### src/rtl/sfx_scheduler.sv
// sfx_scheduler
//   Shares one square-wave tone generator among three sound effects
//   (jump, score, death). Rising edges on the request levels are latched as
//   pending bits. In IDLE the highest-priority pending effect (death > score >
//   jump) is granted. While an effect plays, its half-period is reloaded every
//   STEP_CYCLES clocks:
//     - jump:  steps down by JUMP_DELTA
//     - score: halves each step
//     - death: steps up by DEATH_DELTA
//   A death edge preempts a playing jump or score. Every natural finish is
//   followed by a one-cycle GAP with the tone off.
//
//   Each effect spends its *_STEPS steps of STEP_CYCLES clocks at successive
//   periods. The update that follows the last step is still applied, so the
//   held half-period after the effect ends is the next value in the sweep.
//
// Ports
//   CLK100MHZ         in   system clock
//   reset             in   synchronous reset, active high
//   jump              in   jump request level (rising edge requests)
//   score             in   score request level (rising edge requests)
//   isdead            in   death level (rising edge requests)
//   mute              in   forces tone_en low; sequencing is unaffected
//   tone_en           out  tone generator enable (busy & ~mute)
//   tone_half_period  out  half-period in clock cycles
//   active_sfx        out  0 none, 1 jump, 2 score, 3 death
//   busy              out  high while an effect is playing
//   sfx_done          out  one-cycle pulse on natural completion of an effect
module sfx_scheduler #(
  parameter int unsigned STEP_CYCLES = 2500000,
  parameter int unsigned JUMP_START  = 100000,
  parameter int unsigned JUMP_DELTA  = 1280,
  parameter int unsigned JUMP_STEPS  = 8,
  parameter int unsigned SCORE_START = 60000,
  parameter int unsigned SCORE_STEPS = 2,
  parameter int unsigned DEATH_START = 200000,
  parameter int unsigned DEATH_DELTA = 2560,
  parameter int unsigned DEATH_STEPS = 16,
  parameter int unsigned MIN_PERIOD  = 1000
) (
  input  logic        CLK100MHZ,
  input  logic        reset,
  input  logic        jump,
  input  logic        score,
  input  logic        isdead,
  input  logic        mute,
  output logic        tone_en,
  output logic [23:0] tone_half_period,
  output logic [1:0]  active_sfx,
  output logic        busy,
  output logic        sfx_done
);

  localparam int unsigned TW = $clog2(STEP_CYCLES);
  localparam int unsigned SW = 16;

  localparam logic [TW-1:0] TIMER_LAST = TW'(STEP_CYCLES - 1);

  localparam logic [1:0] ST_IDLE = 2'd0;
  localparam logic [1:0] ST_PLAY = 2'd1;
  localparam logic [1:0] ST_GAP  = 2'd2;

  localparam logic [1:0] SFX_NONE  = 2'd0;
  localparam logic [1:0] SFX_JUMP  = 2'd1;
  localparam logic [1:0] SFX_SCORE = 2'd2;
  localparam logic [1:0] SFX_DEATH = 2'd3;

  localparam logic [23:0] MIN_P         = 24'(MIN_PERIOD);
  localparam logic [23:0] JUMP_DELTA_P  = 24'(JUMP_DELTA);
  localparam logic [24:0] DEATH_DELTA_W = 25'(DEATH_DELTA);
  // Below this value a jump subtraction would cross the floor (or underflow).
  localparam logic [24:0] JUMP_FLOOR_W  = 25'(MIN_PERIOD) + 25'(JUMP_DELTA);

  // Request vector order: bit 2 death, bit 1 score, bit 0 jump.
  logic [2:0]    req_q, req_d;
  logic [2:0]    pend_q, pend_d;
  logic [2:0]    fire;
  logic [1:0]    state_q, state_d;
  logic [1:0]    active_q, active_d;
  logic [23:0]   period_q, period_d;
  logic [SW-1:0] steps_q, steps_d;
  logic [TW-1:0] timer_q, timer_d;
  logic          done_q, done_d;

  logic          load_en;
  logic [1:0]    load_sel;
  logic [23:0]   next_period;
  logic [24:0]   death_sum;
  logic [23:0]   score_half;

  assign fire       = {isdead, score, jump} & ~req_q;
  assign death_sum  = {1'b0, period_q} + DEATH_DELTA_W;
  assign score_half = period_q >> 1;

  // Period after one sweep step of the effect currently playing.
  always_comb begin
    // NOTE: every signal driven here gets a default first so no path leaves
    // it unassigned; that is what keeps synthesis from inferring a latch.
    next_period = period_q;
    case (active_q)
      SFX_JUMP:  next_period = ({1'b0, period_q} < JUMP_FLOOR_W) ? MIN_P
                                                                 : period_q - JUMP_DELTA_P;
      SFX_SCORE: next_period = (score_half < MIN_P) ? MIN_P : score_half;
      SFX_DEATH: next_period = death_sum[24] ? 24'hFF_FFFF : death_sum[23:0];
      default:   next_period = period_q;
    endcase
  end

  always_comb begin
    state_d  = state_q;
    req_d    = {isdead, score, jump};
    pend_d   = pend_q | fire;
    active_d = active_q;
    period_d = period_q;
    steps_d  = steps_q;
    timer_d  = timer_q;
    done_d   = 1'b0;
    load_en  = 1'b0;
    load_sel = SFX_NONE;

    case (state_q)
      ST_IDLE: begin
        // Grant from the pending bits registered earlier; an edge arriving in
        // this same cycle is only latched and waits for the next arbitration.
        if (pend_q[2]) begin
          load_en   = 1'b1;
          load_sel  = SFX_DEATH;
          pend_d[2] = fire[2];
        end else if (pend_q[1]) begin
          load_en   = 1'b1;
          load_sel  = SFX_SCORE;
          pend_d[1] = fire[1];
        end else if (pend_q[0]) begin
          load_en   = 1'b1;
          load_sel  = SFX_JUMP;
          pend_d[0] = fire[0];
        end
        if (load_en) state_d = ST_PLAY;
      end

      ST_PLAY: begin
        if (fire[2] && (active_q != SFX_DEATH)) begin
          // Death preempts: the running effect is dropped, not re-queued,
          // and the death edge is consumed rather than left pending.
          load_en   = 1'b1;
          load_sel  = SFX_DEATH;
          pend_d[2] = pend_q[2];
        end else if (timer_q == TIMER_LAST) begin
          timer_d  = '0;
          period_d = next_period;
          if (steps_q == SW'(1)) begin
            state_d  = ST_GAP;
            active_d = SFX_NONE;
            done_d   = 1'b1;
          end else begin
            steps_d = steps_q - SW'(1);
          end
        end else begin
          timer_d = timer_q + TW'(1);
        end
      end

      ST_GAP: state_d = ST_IDLE;

      default: state_d = ST_IDLE;
    endcase

    if (load_en) begin
      active_d = load_sel;
      timer_d  = '0;
      case (load_sel)
        SFX_JUMP: begin
          period_d = 24'(JUMP_START);
          steps_d  = SW'(JUMP_STEPS);
        end
        SFX_SCORE: begin
          period_d = 24'(SCORE_START);
          steps_d  = SW'(SCORE_STEPS);
        end
        default: begin
          period_d = 24'(DEATH_START);
          steps_d  = SW'(DEATH_STEPS);
        end
      endcase
    end
  end

  always_ff @(posedge CLK100MHZ) begin
    // NOTE: state registers use non-blocking assignments so every register
    // samples the pre-edge values, independent of statement order.
    if (reset) begin
      state_q  <= ST_IDLE;
      req_q    <= '0;
      pend_q   <= '0;
      active_q <= SFX_NONE;
      period_q <= '0;
      steps_q  <= '0;
      timer_q  <= '0;
      done_q   <= 1'b0;
    end else begin
      state_q  <= state_d;
      req_q    <= req_d;
      pend_q   <= pend_d;
      active_q <= active_d;
      period_q <= period_d;
      steps_q  <= steps_d;
      timer_q  <= timer_d;
      done_q   <= done_d;
    end
  end

  assign busy             = (state_q == ST_PLAY);
  assign tone_en          = busy & ~mute;
  assign tone_half_period = period_q;
  assign active_sfx       = active_q;
  assign sfx_done         = done_q;

endmodule

### config.mk
export PLATFORM = asap7
export DESIGN_NAME = sfx_scheduler
export DESIGN_NICKNAME = d
export VERILOG_FILES = /design/src/rtl/sfx_scheduler.sv
export SDC_FILE = /design/constraint.sdc
export NUM_CORES = 1
export LEC_CHECK = 0
export BUFFER_PORTS_ARGS = -buffer_cell BUFx2_ASAP7_75t_R
export CAP_MARGIN = 20
export CORE_MARGIN = 2
export CORE_UTILIZATION = 30
export CORNER = BC
export DETAILED_ROUTE_END_ITERATION = 16
export PLACE_DENSITY = 0.48
export SLEW_MARGIN = 15
export SYNTH_ARGS = -nofsm -noshare
export SYNTH_HDL_FRONTEND = slang
export SYNTH_SLANG_ARGS = --single-unit
### constraint.sdc
# times in ps, capacitances in fF
create_clock -name CLK100MHZ -period 550 [get_ports CLK100MHZ]
set_input_delay 110 -clock CLK100MHZ [delete_from_list [all_inputs] [get_ports CLK100MHZ]]
set_output_delay 110 -clock CLK100MHZ [all_outputs]
set_load 1 [all_outputs]
Word-level counts from Yosys, hierarchy flattened
Cells that the tools add are included.
{"block": "classes", "n_addsub": 4, "n_lt_le_gt_ge": 2, "eq_ne": 15, "n_mux": 46, "bitwise_logic": 8, "n_reduce_logical": 13}
{"cell": "2-to-1 mux 24 bit", "n": 6}
{"cell": "2-to-1 mux 16 bit", "n": 5}
{"cell": "case mux 24 bit (3 select lines)", "n": 1}
{"cell": "case mux 18 bit (2 select lines)", "n": 1}
{"cell": "2-to-1 mux 2 bit", "n": 14}
{"cell": "adder 24 x 12 -> 25 bit, second input constant", "n": 1}
{"cell": "< comparator 24 x 12 -> 1 bit, second input constant", "n": 1}
{"cell": "subtractor 24 x 11 -> 24 bit, second input constant", "n": 1}
{"cell": "< comparator 23 x 10 -> 1 bit, second input constant", "n": 1}
{"cell": "2-to-1 mux 23 bit", "n": 1}
{"cell": "adder 22 x 1 -> 22 bit, second input constant", "n": 1}
{"cell": "equality test 22 bit, second input constant", "n": 1}
{"cell": "2-to-1 mux 22 bit", "n": 1}
{"cell": "equality test 16 x 1 -> 1 bit, second input constant", "n": 1}
{"cell": "AND reduction 4 bit", "n": 4}
{"cell": "subtractor 16 x 1 -> 16 bit, second input constant", "n": 1}
{"cell": "2-to-1 mux 1 bit", "n": 12}
{"cell": "!= test 2 bit, second input constant", "n": 5}
{"cell": "case mux 5 bit (2 select lines)", "n": 1}
{"cell": "case mux 2 bit (2 select lines)", "n": 2}
{"cell": "equality test 2 x 1 -> 1 bit, second input constant", "n": 3}
{"cell": "equality test 2 bit, second input constant", "n": 3}
{"cell": "nonzero test 2 bit", "n": 3}
{"cell": "!= test 2 x 1 -> 1 bit, second input constant", "n": 2}
{"cell": "other kinds (12)", "n": 16}
{"block": "totals", "reg_bits": 73, "input_bits": 6, "output_inout_bits": 29, "word_cells": 97}

Logic depth before layout (Yosys ltp)
Gate-level depths: netlist (run 1).
{"block": "logic_depth", "word_depth": 8, "mapped_depth": 9, "ltp_nobuf": 6}

Worst setup path after synthesis (run 1)
No wires, ideal clock.
{"block": "synth_path", "path_type": "input -> register", "startpoint": "in isdead", "endpoint": "reg timer_q[21]", "setup_time_ps": 14.9, "arrival_ps": 300.4, "setup_slack_ps": 234.6, "stages": 7, "cell_sequence": "OA211x2 -> OR4x1 -> BUFx6f -> OR5x1 -> OR4x1 -> XOR2x2 -> AND2x4"}
{"block": "synth_via", "elab_chain_len": 5}
{"element": "from (decl)", "line": "45", "text": "input logic isdead,"}
{"element": "bitwise AND 3 bit (*)", "line": "91", "text": "assign fire = {isdead, score, jump} & ~req_q;"}
{"element": "logical AND 1 bit (*)", "line": "142", "text": "if (fire[2] && (active_q != SFX_DEATH)) begin"}
{"element": "2-to-1 mux 1 bit", "line": "142"}
{"element": "case mux 1 bit (2 select lines)", "line": "121", "text": "case (state_q)"}
{"element": "OR reduction 2 bit (no line)"}
{"element": "to (signal assigned)", "line": "207", "text": "timer_q <= timer_d;"}
{"element": "to (decl)", "line": "82", "text": "logic [TW-1:0] timer_q, timer_d;"}
Mark *: on every way between the ends. The rest lies on a longest branch, timed or not.
A chain may end at the register's enable or synchronous reset.

Worst setup path in the final report (run 1)
{"block": "layout_path", "startpoint": "reg active_q[1] (netlist: active_sfx[1])", "endpoint": "out active_sfx[1]"}
{"element": "from (decl)", "line": "79", "text": "logic [1:0] active_q, active_d;"}
{"element": "from (signal assigned)", "line": "204", "text": "active_q <= active_d;"}
{"element": "to (decl)", "line": "49", "text": "output logic [1:0] active_sfx,"}
No word-level cell between the ends.

==> results of run 1 <==
layout make-up:
cell class	instances	area, um^2	share of cell area [%]
Timing Repair Buffer	35	2.57	3.53
Sequential cell	73	21.3	29.3
Clock inverter	4	0.569	0.783
Inverter	44	1.92	2.65
Multi-Input combinational cell	399	41.5	57.1
Clock buffer	12	1.59	2.19
Tap cell	110	3.21	4.42
cell usage after synthesis:
library cell / number
OR3x1: 26
OAI22x1: 2
BUFx2: 32
NOR3x1: 2
AND3x1: 51
XNOR2x2: 11
INVx1: 44
NAND3x1: 2
OR5x1: 8
AND2x2: 34
NAND2x1: 36
OA33x2: 1
OA21x2: 26
AND5x1: 3
BUFx6f: 2
OAI21x1: 21
BUFx3: 6
OA211x2: 13
XNOR2x1: 2
AOI211x1: 4
AOI21x1: 16
AOI221x1: 2
OA22x2: 1
AO22x1: 2
AO221x1: 8
AND2x4: 3
AND4x1: 12
NOR2x1: 18
XOR2x2: 8
OR2x2: 12
AO21x1: 38
AO32x1: 11
NOR2x2: 1
DFFHQNx1: 73
AO31x2: 1
OR4x1: 24
kinds of logic after synthesis:
| logic type | count (synthesis) |
|---|---|
| and+or+nand+nor | 232 |
| buffers and inverters | 84 |
| xor gates and xnor gates | 21 |
| DFF | 73 |
| AOI/OAI and AO/OA | 146 |
layer usage:
metal	vias to the layer above	global-route usage (%)	share of wire (%)
M1	1996	-	-
M4	42	1.13	5.6
M2	2912	12.2	42
M7	-	0	0
M5	0	1.69	3.2
M3	243	10.7	49
M6	0	0	0
flip-flops by register name, summed over array words and instances (netlist names):
name	count
sfx_done	1
req_q	3
active_sfx	2
steps_q	16
tone_half_period	24
state_q	2
timer_q	22
pend_q	3
stage by stage:
step | instances | utilization (%) | area (um^2)
2_1_floorplan | 556 | - | 67.9
3_3_place_gp | 661 | 31.7 | 70.5
3_5_place_dp | 661 | 31.7 | 70.5
4_1_cts | 677 | 32.7 | 72.7
5_1_grt | 677 | 32.7 | 72.7
6_report | 677 | 32.7 | 72.7
where the power goes:
part	total, W	switching [W]	internal [W]
clock network	0.000159	0.0000817	0.0000770
registers	0.000276	0.0000401	0.000236
logic	0.000376	0.000191	0.000185
total	0.000811	0.000313	0.000498
final timing paths:
path | from | endpoint | depth (start not counted)
max | active_sfx[1] | active_sfx[1] | 2
min | req_q[0] | pend_q[0] | 1
max reg2reg | active_sfx[1] | timer_q[21] | 6
min reg2reg | req_q[0] | pend_q[0] | 1
==> impl_metrics.csv, run 1 <==
group,metric,value,unit
yosys,post_synth_inst_count,556,
sta,final_critical_path_setup_slack,230,ps
clock_network,worst_skew_pair.late_latency,48,ps
global_routing,grt_overflow,0,
sta,timing.final.crit_share,58.1,%
clock_network,tritoncts,"built",
global_routing,grt_pass1_vias,4646,
placement,dp_worst_setup_slack,202,ps
clock_network,clkSinkCount,73,
yosys,yosysSeqAreaShare,31.4,%
yosys,synth_area_per_cell,0.122,um^2
routing,m4WireLength,91,um
cells_and_area,most-common-layout-cells,"73 x DFFHQNx1, 51 x AND3x1, 44 x INVx1",
routing,router_iterations_before_antenna_repair,3,
sta,hold_ws,35.7,ps
cells_and_area,areaGrowthSynthToFinish,7.05,%
routing,m3RoutedLength,797,um
placement,globalplace.congestion,0.563,
routing,detail_route.wirelength.m2,682,um
critical_path,worst-endpoint-arrival,210,ps
critical_path,criticalPathCategory,"reg2out",
die,core-area,222,um^2
die,pin_count,35,
yosys,synth.cell_area,67.9,um^2
die,fp.dieArea,363,um^2
critical_path,cpLargestDelayFamily,"flip-flops",
clock_network,htreeDepth,3,
power_and_ir_drop,power_density,11200,nW/um^2
cells_and_area,final_net_count,568,
routing,route.detailed.drc,0,
global_routing,global_route_wire_length_before_repair,2500,um
placement,dp_hpwl,1170,um
yosys,synth-simple-area-share,31.9,%
sta,rsz0062_at_grt,"false",
die,placement_rows,55,
yosys,synth.largest_area_cell,"DFFHQNx1",
yosys,synth_top_cells_by_area,"DFFHQNx1 31%, AND3x1 6.6%, AO21x1 4.9%, NAND2x1 4.6%, AND2x2 4.4%",
sta,final.setup.tns,0,ps
routing,route.antenna.remaining_nets,0,
clock_network,numCtsBuffers,9,
routing,first_iter_violations,151,
routing,detail_route.wirelength,1620,um
yosys,xor_and_xnor_fraction_of_the_mapped_netlist_area,5.01,%
clock_network,ctsRootBufferMaster,"BUFx4",
clock_network,cts_setup_buffers,0,
die,die_w,19.0,um
sta,slew_violations,0,
yosys,unique_masters_post_synth,36,
sta,finalWorstPathRequiredPeriod,320,ps
routing,routed_via_density,7.67,
routing,avgRoutedWirePerCell,2.40,um
flow_run,max_cap_viols,0,
yosys,synth-seq-cells,73,
yosys,synth.net_count,562,
yosys,synth-compound-area-share,24.2,%
sta,finClkSkew,3.55,ps
worst_hold_path,holdCritPathClass,"reg2reg",
cells_and_area,post_route_cells_drive_above_1_share,28.6,%
yosys,yosys.area.top_type_share,31.4,%
clock_network,cts-hold-fix-buffers,0,
power_and_ir_drop,leakage,45.4,nW
cells_and_area,mostFrequentLayoutCell,"DFFHQNx1",
outcome,run_status,"complete, no violations",
sta,worst-slew-pin-transition,158,ps
critical_path,crit_chain,"INVx1 -> BUFx2",
sta,fmax,3130,MHz
critical_path,cp_slowest_cell,"DFFHQNx1",
yosys,synth_comb_area_leader,"simple AND/OR/NAND/NOR gates",
sta,timing_hold_violations_final,0,
yosys,ys.warnings.count,1,
placement,place.port_buffers,34,
sta,worst_slew_margin_rel,50.5,%
power_and_ir_drop,report.power.total,0.000811,W
clock_network,ctsResizeCount,0,
critical_path,worst-r2r-setup-slack,236,ps
clock_network,clock_slew_seen_by_the_registers_of_the_worst_setup_and_hold_paths,20,ps
global_routing,grt_start_max_net_pins,30,
critical_path,critical_path.max_fanout,18,
critical_path,critPathMaxStageDelay,87,ps
sta,setup_viol_count_final,0,
critical_path,endpoint_kind,"primary output",
critical_path,cp-start-kind,"register",
clock_network,ctsLongestPathBuffers,2,
cells_and_area,antenna_cells_inserted,0,
yosys,synth_adder_area_share,0,%
die,die_boundary_height,19.0,um
critical_path,crit_buf_inv,2,
die,initial_core_util,30.6,%
global_routing,global_route.usage.total,5.32,%
power_and_ir_drop,worst_ir_drop_vdd,2.56,mV
cells_and_area,fill_cells,1112,
routing,via_count,5193,
critical_path,critical_path_data_required_time,440,ps
Power figures use the tool's default switching activity.
==> inputs of run 2 (changes only) <==
--- a/config.mk
+++ b/config.mk
@@ -11,7 +11,7 @@
 export CORE_UTILIZATION = 30
 export CORNER = BC
 export DETAILED_ROUTE_END_ITERATION = 16
-export PLACE_DENSITY = 0.48
+export PLACE_DENSITY = 0.49
 export SLEW_MARGIN = 15
 export SYNTH_ARGS = -nofsm -noshare
 export SYNTH_HDL_FRONTEND = slang
==> constraint.sdc (replaced) <==
# times in ps, capacitances in fF
create_clock -name CLK100MHZ -period 260 [get_ports CLK100MHZ]
set_input_delay 52 -clock CLK100MHZ [delete_from_list [all_inputs] [get_ports CLK100MHZ]]
set_output_delay 52 -clock CLK100MHZ [all_outputs]
set_load 1 [all_outputs]
==> impl_metrics.csv, run 2 (synthesis results as in run 1) <==
group,metric,value,unit
flow_run,max_cap_viols,0,
cells_and_area,largest_register_ff_count,24,
power_and_ir_drop,worst_ir_drop_vdd,4.60,mV
die,core-area,222,um^2
sta,fmax,4070,MHz
cells_and_area,antenna_cells_inserted,0,
sta,final.setup.tns,0,ps
clock_network,cts_setup_buffers,0,
placement,place.port_buffers,34,
critical_path,worst-r2r-setup-slack,14,ps
cells_and_area,areaGrowthSynthToFinish,12.8,%
cells_and_area,most-common-layout-cells,"73 x DFFHQNx1, 51 x AND3x1, 44 x INVx1",
global_routing,grt_start_max_net_pins,30,
cells_and_area,post_route_cells_drive_above_1_share,33.5,%
clock_network,ctsResizeCount,0,
routing,routed_via_density,7.32,
global_routing,global_route.usage.total,5.37,%
sta,timing_hold_violations_final,0,
sta,worst-slew-pin-transition,78.3,ps
power_and_ir_drop,power_density,23500,nW/um^2
clock_network,htreeDepth,3,
critical_path,critical_path_data_required_time,295,ps
sta,finClkSkew,3.31,ps
cells_and_area,postLayoutCoreUtil,34.5,%
critical_path,r2r-end,"tone_half_period[23]",
power_and_ir_drop,report.power.total,0.00180,W
clock_network,cts-hold-fix-buffers,0,
die,die_boundary_height,19.0,um
clock_network,worst_skew_pair.late_latency,48,ps
placement,dp_worst_setup_slack,-0.0955,ps
placement,post-place-cells,703,
critical_path,cp-start-kind,"register",
cells_and_area,final_net_count,610,
routing,via_count,5261,
sta,setup_viol_count_final,0,
sta,final_critical_path_setup_slack,14.0,ps
critical_path,r2r_start,"timer_q[3]",
routing,avgRoutedWirePerCell,2.28,um
clock_network,ctsLongestPathBuffers,2,
worst_hold_path,hold_path_end,"req_q[1]",
clock_network,numCtsBuffers,9,
sta,slew_violations,0,
global_routing,grt_pass1_vias,4830,
die,die_w,19.0,um
clock_network,clock_slew_seen_by_the_registers_of_the_worst_setup_and_hold_paths,19,ps
critical_path,endpoint_kind,"register",
global_routing,global_route_wire_length_before_repair,2540,um
sta,timing.final.crit_share,94.6,%
sta,finalWorstPathRequiredPeriod,246,ps
die,pin_count,35,
die,initial_core_util,30.6,%
critical_path,worst-endpoint-arrival,281,ps
power_and_ir_drop,leakage,50.9,nW
clock_network,ctsRootBufferMaster,"BUFx4",
routing,route.antenna.remaining_nets,0,
worst_hold_path,holdCritPathClass,"in2reg",
cells_and_area,finalNonFillerCells,719,
die,fp.dieArea,363,um^2
die,placement_rows,55,
critical_path,critical_path.max_fanout,12,
cells_and_area,mostFrequentLayoutCell,"DFFHQNx1",
critical_path,ff2ff_path_depth,6,
sta,rsz0062_at_grt,"false",
placement,dp_hpwl,1220,um
routing,router_iterations_before_antenna_repair,4,
global_routing,grt_overflow,0,
worst_hold_path,hold_path_startpoint,"score",
routing,detail_route.wirelength,1640,um
clock_network,tritoncts,"built",
routing,first_iter_violations,119,
critical_path,criticalPathCategory,"reg2reg",
routing,route.detailed.drc,0,
worst_hold_path,holdPathStages,2,
clock_network,clkSinkCount,73,
sta,worst_slew_margin_rel,75.5,%
placement,globalplace.congestion,0.587,
outcome,run_status,"complete, no violations",
[run 2: how the worst max path moves through the flow]
stage               slack (ps)                    to        from  cells past startpoint
detailed placement        -0.1           timer_q[21]      isdead                      7
CTS                         16  tone_half_period[23]  timer_q[3]                      6
global placement             1           timer_q[21]      isdead                      7
floorplan                    3           timer_q[21]      isdead                      7
global route                11  tone_half_period[23]  timer_q[3]                      6
finish                      14  tone_half_period[23]  timer_q[3]                      6
[run 2: worst max-delay path, stage by stage, from the launching register on]
cell and delay (ps):
DFFHQNx1 41, OR4x1 32, OR4x1 33, OR5x1 47
AND2x4 27, OR5x1 36, AOI221x1 13
[run 2: cell type report]
cell class / instances / area [um^2]
clock buffers: 14 / 2.13
clock inverters: 2 / 0.146
fillers: 1097 / 146
inverters: 44 / 1.92
multi-input cells: 399 / 41.5
flip-flops and latches: 73 / 21.3
well taps: 110 / 3.21
repair buffers: 77 / 6.36
[run 2: metrics by stage]
step	area [um^2]	hold WS (ps)
floorplan	67.9	34.9
global route	76.6	14.1
detailed placement	74.3	35.6
CTS	76.6	15.4
finish	76.6	16.9
global placement	74.3	35.6
[run 2: layer usage]
layer	vias to the layer above	wire (um)	GRT usage (%)
M1	2082	-	-
M2	2921	692	12.3
M3	222	801	10.8
M4	36	105	1.58
M5	0	43	1.33
M6	0	0	0
M7	-	0	0
[run 2: power breakdown]
group          switching [W]  internal, W
Clock               0.000162     0.000220
Combinational       0.000446     0.000423
Sequential         0.0000511     0.000499
==> inputs of run 3 (changes only) <==
--- a/config.mk
+++ b/config.mk
@@ -8,10 +8,12 @@
 export BUFFER_PORTS_ARGS = -buffer_cell BUFx2_ASAP7_75t_R
 export CAP_MARGIN = 20
 export CORE_MARGIN = 2
-export CORE_UTILIZATION = 30
+export CORE_UTILIZATION = 55
 export CORNER = BC
 export DETAILED_ROUTE_END_ITERATION = 16
-export PLACE_DENSITY = 0.49
+export PLACE_DENSITY = 0.78
+export SETUP_SLACK_MARGIN = 15.0
+export SKIP_LAST_GASP = 1
 export SLEW_MARGIN = 15
 export SYNTH_ARGS = -nofsm -noshare
 export SYNTH_HDL_FRONTEND = slang
==> impl_metrics.csv, run 3 (synthesis results as in run 1) <==
group,metric,value,unit
outcome,run_status,"complete, no violations",
die,placement_rows,40,
cells_and_area,mostFrequentLayoutCell,"DFFHQNx1",
die,die_w,15.1,um
global_routing,grt_start_max_net_pins,27,
critical_path,cp-start-kind,"register",
global_routing,grt_pass1_vias,4852,
cells_and_area,antenna_cells_inserted,0,
placement,globalplace.congestion,0.577,
die,initial_core_util,57.0,%
critical_path,critical_path.max_fanout,12,
cells_and_area,post_route_cells_drive_above_1_share,33.8,%
die,core-area,119,um^2
cells_and_area,final_net_count,607,
worst_hold_path,holdCritPathClass,"in2reg",
clock_network,worst_skew_pair.late_latency,48,ps
routing,router_iterations_before_antenna_repair,4,
critical_path,worst-endpoint-arrival,277,ps
flow_run,max_cap_viols,0,
clock_network,clock_slew_seen_by_the_registers_of_the_worst_setup_and_hold_paths,19,ps
clock_network,tritoncts,"built",
cells_and_area,areaGrowthSynthToFinish,11.4,%
cells_and_area,finalNonFillerCells,686,
die,fp.dieArea,228,um^2
sta,slew_violations,0,
critical_path,critical_path_data_required_time,295,ps
clock_network,clkSinkCount,73,
sta,finalWorstPathRequiredPeriod,242,ps
global_routing,global_route_wire_length_before_repair,2320,um
routing,detail_route.wirelength,1470,um
clock_network,htreeDepth,3,
global_routing,global_route.usage.total,7.60,%
sta,final.setup.tns,0,ps
critical_path,cpLargestDelayFamily,"simple AND/OR/NAND/NOR gates",
power_and_ir_drop,leakage,50.5,nW
routing,route.detailed.drc,0,
sta,worst_slew_margin_rel,80.4,%
routing,route.antenna.remaining_nets,0,
sta,finClkSkew,3.65,ps
sta,rsz0062_at_grt,"true",
clock_network,ctsRootBufferMaster,"BUFx4",
die,pin_count,35,
cells_and_area,largest_register_ff_count,24,
placement,dp_hpwl,1090,um
routing,via_count,5374,
power_and_ir_drop,worst_ir_drop_vdd,10.0,mV
placement,place.port_buffers,34,
clock_network,cts-hold-fix-buffers,0,
cells_and_area,most-common-layout-cells,"73 x DFFHQNx1, 51 x AND3x1, 44 x INVx1",
routing,avgRoutedWirePerCell,2.14,um
critical_path,criticalPathCategory,"reg2reg",
critical_path,crit_buf_inv,1,
sta,timing.final.crit_share,93.0,%
global_routing,grt_overflow,0,
critical_path,endpoint_kind,"register",
cells_and_area,fill_cells,602,
routing,routed_via_density,7.83,
placement,post-place-cells,665,
critical_path,critPathMaxStageDelay,46,ps
cells_and_area,postLayoutCoreUtil,63.6,%
clock_network,numCtsBuffers,9,
sta,fmax,4140,MHz
sta,setup_viol_count_final,0,
placement,dp_worst_setup_slack,2.92,ps
sta,timing_hold_violations_final,0,
critical_path,cp_slowest_cell,"DFFHQNx1",
critical_path,crit_chain,"OR4x1 -> OR4x1 -> OR5x1 -> BUFx3 -> AND2x4 -> OR5x1 -> AOI221x1",
sta,worst-slew-pin-transition,62.8,ps
sta,final_critical_path_setup_slack,18.2,ps
die,die_boundary_height,15.1,um
sta,hold_ws,15.8,ps
clock_network,ctsLongestPathBuffers,2,
routing,first_iter_violations,122,
power_and_ir_drop,power_density,23700,nW/um^2
==> run 3: path summary, 6_finish.rpt <==
check | startpoint | endpoint | slack [ps] | depth (start not counted)
max | timer_q[1] | tone_half_period[23] | 18 | 7
min | score | req_q[1] | 16 | 2
max reg2reg | timer_q[1] | tone_half_period[23] | 18 | 7
min reg2reg | req_q[0] | pend_q[0] | 34 | 1
==> run 3: what timing repair did <==
item | CTS | global route
gates resized for setup | 0 | 4
endpoints found under the setup margin | 1 | 18
pin swaps | 1 | 5
setup buffers | 1 | 4
==> run 3: layer usage <==
metal  vias up  wire length (um)  global-route usage (%)
M1        2074                 -                       -
M2        2886               522                    16.8
M3         370               767                    16.2
M4          44               146                    1.78
M5           0                32                    1.77
M6           0                 0                       0
M7           -                 0                       0
==> run 3: worst reg2reg max path, stage delays in order (launching register included) <==
cell and delay (ps):
DFFHQNx1 46, OR4x1 30, OR4x1 32, OR5x1 37
BUFx3 18, AND2x4 19, OR5x1 35, AOI221x1 12
==> run 3: per-stage QoR <==
stage                     total power (W)  instance area, um^2
after floorplan                   0.00130                 67.9
after CTS                         0.00178                 75.0
after global routing              0.00184                 75.6
after detailed placement          0.00142                 72.7
after global placement            0.00141                 72.7
final                             0.00179                 75.6
==> run 3: report_power, final <==
part           leakage (nW)  switching (W)  internal (W)
combinational          36.7       0.000444      0.000425
sequential             11.9      0.0000485      0.000499
clock                  1.93       0.000169      0.000203
total                  50.5       0.000661       0.00113
==> run 3: cell type report <==
| type | instances | area (um^2) | share of cell area [%] |
|---|---|---|---|
| inverter | 44 | 1.92 | 2.55 |
| clock buffer | 12 | 1.91 | 2.53 |
| sequential | 73 | 21.3 | 28.2 |
| timing repair buffer | 74 | 6.09 | 8.06 |
| tap | 80 | 2.33 | 3.09 |
| clock inverter | 4 | 0.335 | 0.444 |
| multi-input combinational | 399 | 41.7 | 55.2 |
